## src/rtl/fetch_pkg.sv

```systemverilog
`default_nettype none
// ============================================================================
// fetch_pkg : fetch-stage state encoding and halt/reset constants
// Rev 1.0
// ============================================================================
package fetch_pkg;

  typedef enum logic [2:0] {
    S_REQ  = 3'd0,
    S_WAIT = 3'd1,
    S_OUT  = 3'd2,
    S_HALT = 3'd3,
    S_ERR  = 3'd4
  } fetch_state_e;

  localparam logic [31:0] HALT_INSTR_DEFAULT = 32'hFC00_0000;
  localparam logic [31:0] RESET_PC_DEFAULT   = 32'h0000_0000;

endpackage
`default_nettype wire

```

## src/rtl/fetch_unit.sv

```systemverilog
`default_nettype none
// ============================================================================
// fetch_unit : one-request-at-a-time instruction fetch between PC and decode
// Rev 1.0
// ============================================================================
module fetch_unit
  import fetch_pkg::*;
#(
  parameter logic [31:0] HALT_INSTR = HALT_INSTR_DEFAULT,
  parameter logic [31:0] RESET_PC   = RESET_PC_DEFAULT
) (
  input  logic        clk,
  input  logic        rst,
  input  logic [31:0] pc_in,
  output logic        pc_hold,
  output logic        imem_req,
  output logic [31:0] imem_addr,
  input  logic        imem_gnt,
  input  logic        imem_rvalid,
  input  logic [31:0] imem_rdata,
  output logic        instr_valid,
  input  logic        instr_ready,
  output logic [31:0] instr,
  output logic [31:0] instr_pc,
  output logic        halted,
  output logic        misalign_err
);

  fetch_state_e r_state;
  logic [31:0]  r_instr;
  logic [31:0]  r_instr_pc;
  logic         r_valid;
  logic         r_halted;
  logic         r_misalign;

  logic w_pc_aligned;
  logic w_accept_next;

  assign w_pc_aligned = (pc_in[1:0] == 2'b00);

  always_ff @(posedge clk) begin
    if (!rst) begin
      r_state    <= S_REQ;
      r_instr    <= '0;
      r_instr_pc <= RESET_PC;
      r_valid    <= 1'b0;
      r_halted   <= 1'b0;
      r_misalign <= 1'b0;
    end else begin
      case (r_state)
        S_REQ: begin
          if (!w_pc_aligned) begin
            r_state    <= S_ERR;
            r_misalign <= 1'b1;
          end else if (imem_gnt) begin
            r_instr_pc <= pc_in;
            r_state    <= S_WAIT;
          end
        end
        S_WAIT: begin
          if (imem_rvalid) begin
            r_instr <= imem_rdata;
            r_valid <= 1'b1;
            r_state <= S_OUT;
          end
        end
        S_OUT: begin
          if (instr_ready) begin
            r_valid <= 1'b0;
            if (r_instr == HALT_INSTR) begin
              r_halted <= 1'b1;
              r_state  <= S_HALT;
            end else begin
              r_state <= S_REQ;
            end
          end
        end
        S_HALT, S_ERR: begin
          r_state <= r_state;
        end
        default: begin
          r_state <= S_REQ;
        end
      endcase
    end
  end

  // Reset gating keeps the PC frozen and memory idle while rst is held low.
  assign w_accept_next = rst && (r_state == S_OUT) && instr_ready
                         && (r_instr != HALT_INSTR);

  assign pc_hold      = !w_accept_next;
  assign imem_req     = rst && (r_state == S_REQ) && w_pc_aligned;
  assign imem_addr    = pc_in;
  assign instr_valid  = r_valid;
  assign instr        = r_instr;
  assign instr_pc     = r_instr_pc;
  assign halted       = r_halted;
  assign misalign_err = r_misalign;

endmodule
`default_nettype wire

```

## config.mk

```make
export PLATFORM = ihp-sg13g2
export DESIGN_NAME = fetch_unit
export DESIGN_NICKNAME = d
export VERILOG_FILES = /design/src/rtl/fetch_pkg.sv /design/src/rtl/fetch_unit.sv
export SDC_FILE = /design/constraint.sdc
export NUM_CORES = 1
export LEC_CHECK = 0
export BUFFER_PORTS_ARGS = -buffer_cell sg13g2_buf_2
export CORE_ASPECT_RATIO = 1.75
export CORE_MARGIN = 22
export CORE_UTILIZATION = 48
export DETAILED_ROUTE_END_ITERATION = 16
export GPL_ROUTABILITY_DRIVEN = 1
export GPL_TIMING_DRIVEN = 0
export PLACE_DENSITY = 0.81
export SLEW_MARGIN = 20
export SYNTH_ARGS = -nofsm -noshare
export SYNTH_HDL_FRONTEND = slang
export SYNTH_SLANG_ARGS = --single-unit
```

## constraint.sdc

```tcl
create_clock -name clk -period 1.25 [get_ports clk]
set_clock_uncertainty 0.05 [all_clocks]
set_input_delay 0.25 -clock clk [delete_from_list [all_inputs] [get_ports clk]]
set_output_delay 0.25 -clock clk [all_outputs]
set_load 0.03 [all_outputs]
```

After elaboration in Yosys (flattened, before gate mapping)
Cells that the tools add are included.

storage, ports and cells
  register bits = 70

cells by class
  reduce and logical (&&, ||, !) cells = 16
  mux-type cells = 9
  eq/ne operators = 9
  bitwise logic cells = 2

operators by type and width
  operator                                        number
  == test 32 bit (second input constant)          1
  != test 32 bit (second input constant)          1
  2-to-1 mux 3 bit                                4
  one-hot mux 3 bit (4 select lines)              1
  AND reduction 3 bit                             3
  == test 3 x 2 -> 1 bit (second input constant)  2
  logical AND 1 bit                               5
  != test 2 bit (second input constant)           2
  AND reduction 2 bit                             2
  AND reduction 4 bit                             1
  == test 3 x 1 -> 1 bit (second input constant)  1
  == test 3 bit (second input constant)           1
  zero test 3 bit                                 1
  != test 3 bit (second input constant)           1
  zero test 2 bit                                 1
  2-to-1 mux 1 bit                                2
  2-to-1 mux 2 bit                                1
  NOT 1 bit                                       2
  one-hot mux 1 bit (2 select lines)              1
  nonzero test 2 bit                              1
  OR reduction 2 bit                              1
  zero test 1 bit                                 1

Depth between registers and ports, before layout
  depth in word-level cells = 5
  mapped depth = 7
  mapped depth without buffers = 4

Least setup slack after synthesis
OpenSTA, ideal clock, no wires.

  path type = register to output
  start = register r_instr[19], in the netlist instr[19]
  end = output pc_hold
  required time = 950 ps
  buffers on the path = 0
  cell stages (with the launch flop) = 5
  data arrival time = 832 ps
  setup slack = 118 ps
  cell sequence = dfrbpq_1 or4_1 nor4_2 nand3_1 nand3_1

on the way
  longest elaborated chain between the ends = 3

RTL lines
  element                 line              source
  start, declared         fetch_unit.sv:30  logic [31:0] r_instr;
  start signal, assigned  fetch_unit.sv:62  r_instr <= imem_rdata;
  != test 32 bit          fetch_unit.sv:90  && (r_instr != HALT_INSTR);
  logical AND 1 bit       fetch_unit.sv:90
  zero test 1 bit         fetch_unit.sv:92  assign pc_hold = !w_accept_next;
  end, declared           fetch_unit.sv:15  output logic pc_hold,

No other way between the ends.

Final worst setup path
  start = register r_instr[12], in the netlist instr[12]
  end = output pc_hold

The elaborated chain is that of the path after synthesis.

==> results.yml <==
placed_design:
  pre_cts_slack_ns: -0.3194
  gp_congestion: 0.6038
  io_buffer_count: 168
  dp.cells: 544
  place_hpwl_um: 12480
finish:
  area_growth_pct: 54.04
  stdcell_count: 589
  layout_common_cells: "buf_2, tiehi, buf_1, mux2_1, and2_1"
  drive_above_1_share_pct: 38.20
  final_common_cell: "buf_2"
  n_antenna_cell: 0
  layout.nets: 650
sta:
  tightestPinTransition_ns: 0.2000
  hold_viol_final: 0
  fmax_ghz: 0.7010
  layout_setup_ws_ns: -0.1765
  finalMaxSlewViolations: 0
  rsz0062_at_grt: "true"
  min_period_ns: 1.427
  fin_setup_tns_ns: -0.1765
  drv_fanout: 1
  setup_viol: 1
  slew_headroom_pct: 92.02
  fin_crit_sh_pct: 114.1
global_routing:
  grt_max_degree: 17
  first_global_vias: 2923
  track_usage_pct: 8.325
  grt_pass1_wl_um: 21380
  antenna_found_initial: 0
  grt_overflow_total: 0
clock_network:
  clk_pin_slew_ns: 0.03
  insertion_delay_ns: 0.29
  cts_buffer_depth: 2
  cts_buffers: 17
  clock_sinks: 70
  htree_levels: 4
  cts_tree: "done"
  cts_hold_buffers: 0
  cts-root-buf: "buf_8"
drt:
  wirelength_um: 15080
  drtAntennaViolNets: 0
  wl_per_cell_um: 25.60
  drt_iter0_drc: 141
  drc: 0
  vias_per_cell: 4.598
  firstDrtPassIters: 4
  via_count: 2708
die:
  ios: 170
  num_rows: 39
  core_um2: 12520
  nWellTaps: 0
  dieArea_um2: 24980
  fp.dieW_um: 129.3
  fp.dieH_um: 193.2
  initial_core_util_pct: 48.76
power_and_ir_drop:
  irDropWorstVdd_uv: 10180
  power.density_nw_per_um2: 814.1
  leakage_uw: 0.2754
worst_setup_path:
  critical_path.max_stage_delay_ns: 0.20
  path_max_fanout: 3
  cp-start-kind: "register"
  worstPathArrival_ns: 1.13
  critPathKind: "reg2out"
  end_kind: "output pin"
  cpMostUsedCell: "nand3_1"
  required_ns: 0.95
  slowest_stage: "dfrbpq_1"
  crit_path_cell_trace: "nor4_2, and4_1, nand3_1, nand3_1, buf_4"
outcome:
  violations: "max-fanout violations, negative setup slack"
  status: "finished with violations"
run:
  maxCapViolations: 0
synthesis:
  yosysSeqAreaShare_pct: 56.15
  ys.flop_type: "dfrbpq_1"
  syn-cell-area_um2: 6107
  synthCells: 294
  yosysWarnings: 1
  avgSynthCellArea_um2: 20.77
  synth-seq-cells: 70
  synth_cell_types: 27
min_path:
  hold_class: "in2reg"
## cell usage after synthesis, types with 3 or more instances
cell type / count / area share, %
inv_1: 6 / 0.53
nor2b_1: 3 / 0.45
dfrbpq_1: 70 / 56
and2_1: 62 / 9.2
nor4_1: 7 / 1.2
buf_8: 6 / 2.3
nor2_1: 3 / 0.36
nand3_1: 4 / 0.59
buf_1: 40 / 4.8
and3_1: 3 / 0.62
mux2_1: 62 / 18
nand2_1: 4 / 0.48
nand4_1: 3 / 0.53
## cell families after synthesis
logic type | synth area share [%]
other | 0.1188
flip-flops | 56.15
AND/OR/NAND/NOR | 16.13
buffers and inverters | 8.081
AO/OA/AOI/OAI | 1.099
multiplexers | 18.42
## metal layers
metal	global-route usage (%)	part of all wire (%)	up-vias	wire length, um
Metal2	22.14	58	1133	8684
Metal4	0	1.2	0	179
Metal5	0	0	-	0
Metal3	12.26	41	37	6214
Metal1	-	-	1538	-
## stage by stage
| stage | utilization [%] | instance area [um2] | power (uW) | hold WS (ns) |
|---|---|---|---|---|
| after floorplan | - | 6608 | 4375 | 0.2374 |
| after detailed placement | 65.68 | 8226 | 4799 | 0.2207 |
| after CTS | 73.55 | 9212 | 7610 | 0.1245 |
| final | 75.11 | 9408 | 7659 | 0.1467 |
| after global placement | 64.93 | 8132 | 4739 | 0.2180 |
| after global routing | 75.11 | 9408 | 7925 | 0.1417 |
## layout make-up
cell class,count,area (um2)
plain buffers,48,469.9
clock inverters,10,54.43
fillers,549,3117
multi-input cells,169,2239
clock buffers,17,749.3
tie cells,70,508.0
flip-flops and latches,70,3451
inverters,6,32.66
repair buffers,199,1903
## worst paths after layout
| check | start | cells after the start | endpoint | slack, ns |
|---|---|---|---|---|
| max | instr[12] | 5 | pc_hold | -0.18 |
| min | pc_in[1] | 3 | r_state[2] | 0.15 |
| max reg2reg | instr[12] | 6 | r_state[0] | 0.06 |
| min reg2reg | instr_pc[0] | 1 | instr_pc[0] | 0.22 |
## sequential cells by signal (all words and copies together) (netlist names)
signal        flops
instr            32
r_state           3
instr_valid       1
misalign_err      1
halted            1
instr_pc         32
## power by group
part           internal, uW  switching [uW]  total, uW
combinational           795             710       1500
clock                  1940             767       2700
sequential             3340             107       3450
## worst max-delay path, delay by kind of cell (launching register included)
family / cells / cell delay (ns)
simple gates: 4 / 0.52
flops: 1 / 0.20
buf+inv: 1 / 0.12
## what timing repair did
item / in CTS / in global routing
resized for setup: 22 / 20
setup buffers: 9 / 9
cloned: 0 / 0
endpoints found under the setup margin: 56 / 43
pin swaps: 8 / 11
No activity file was read; power rests on OpenSTA's default activity.
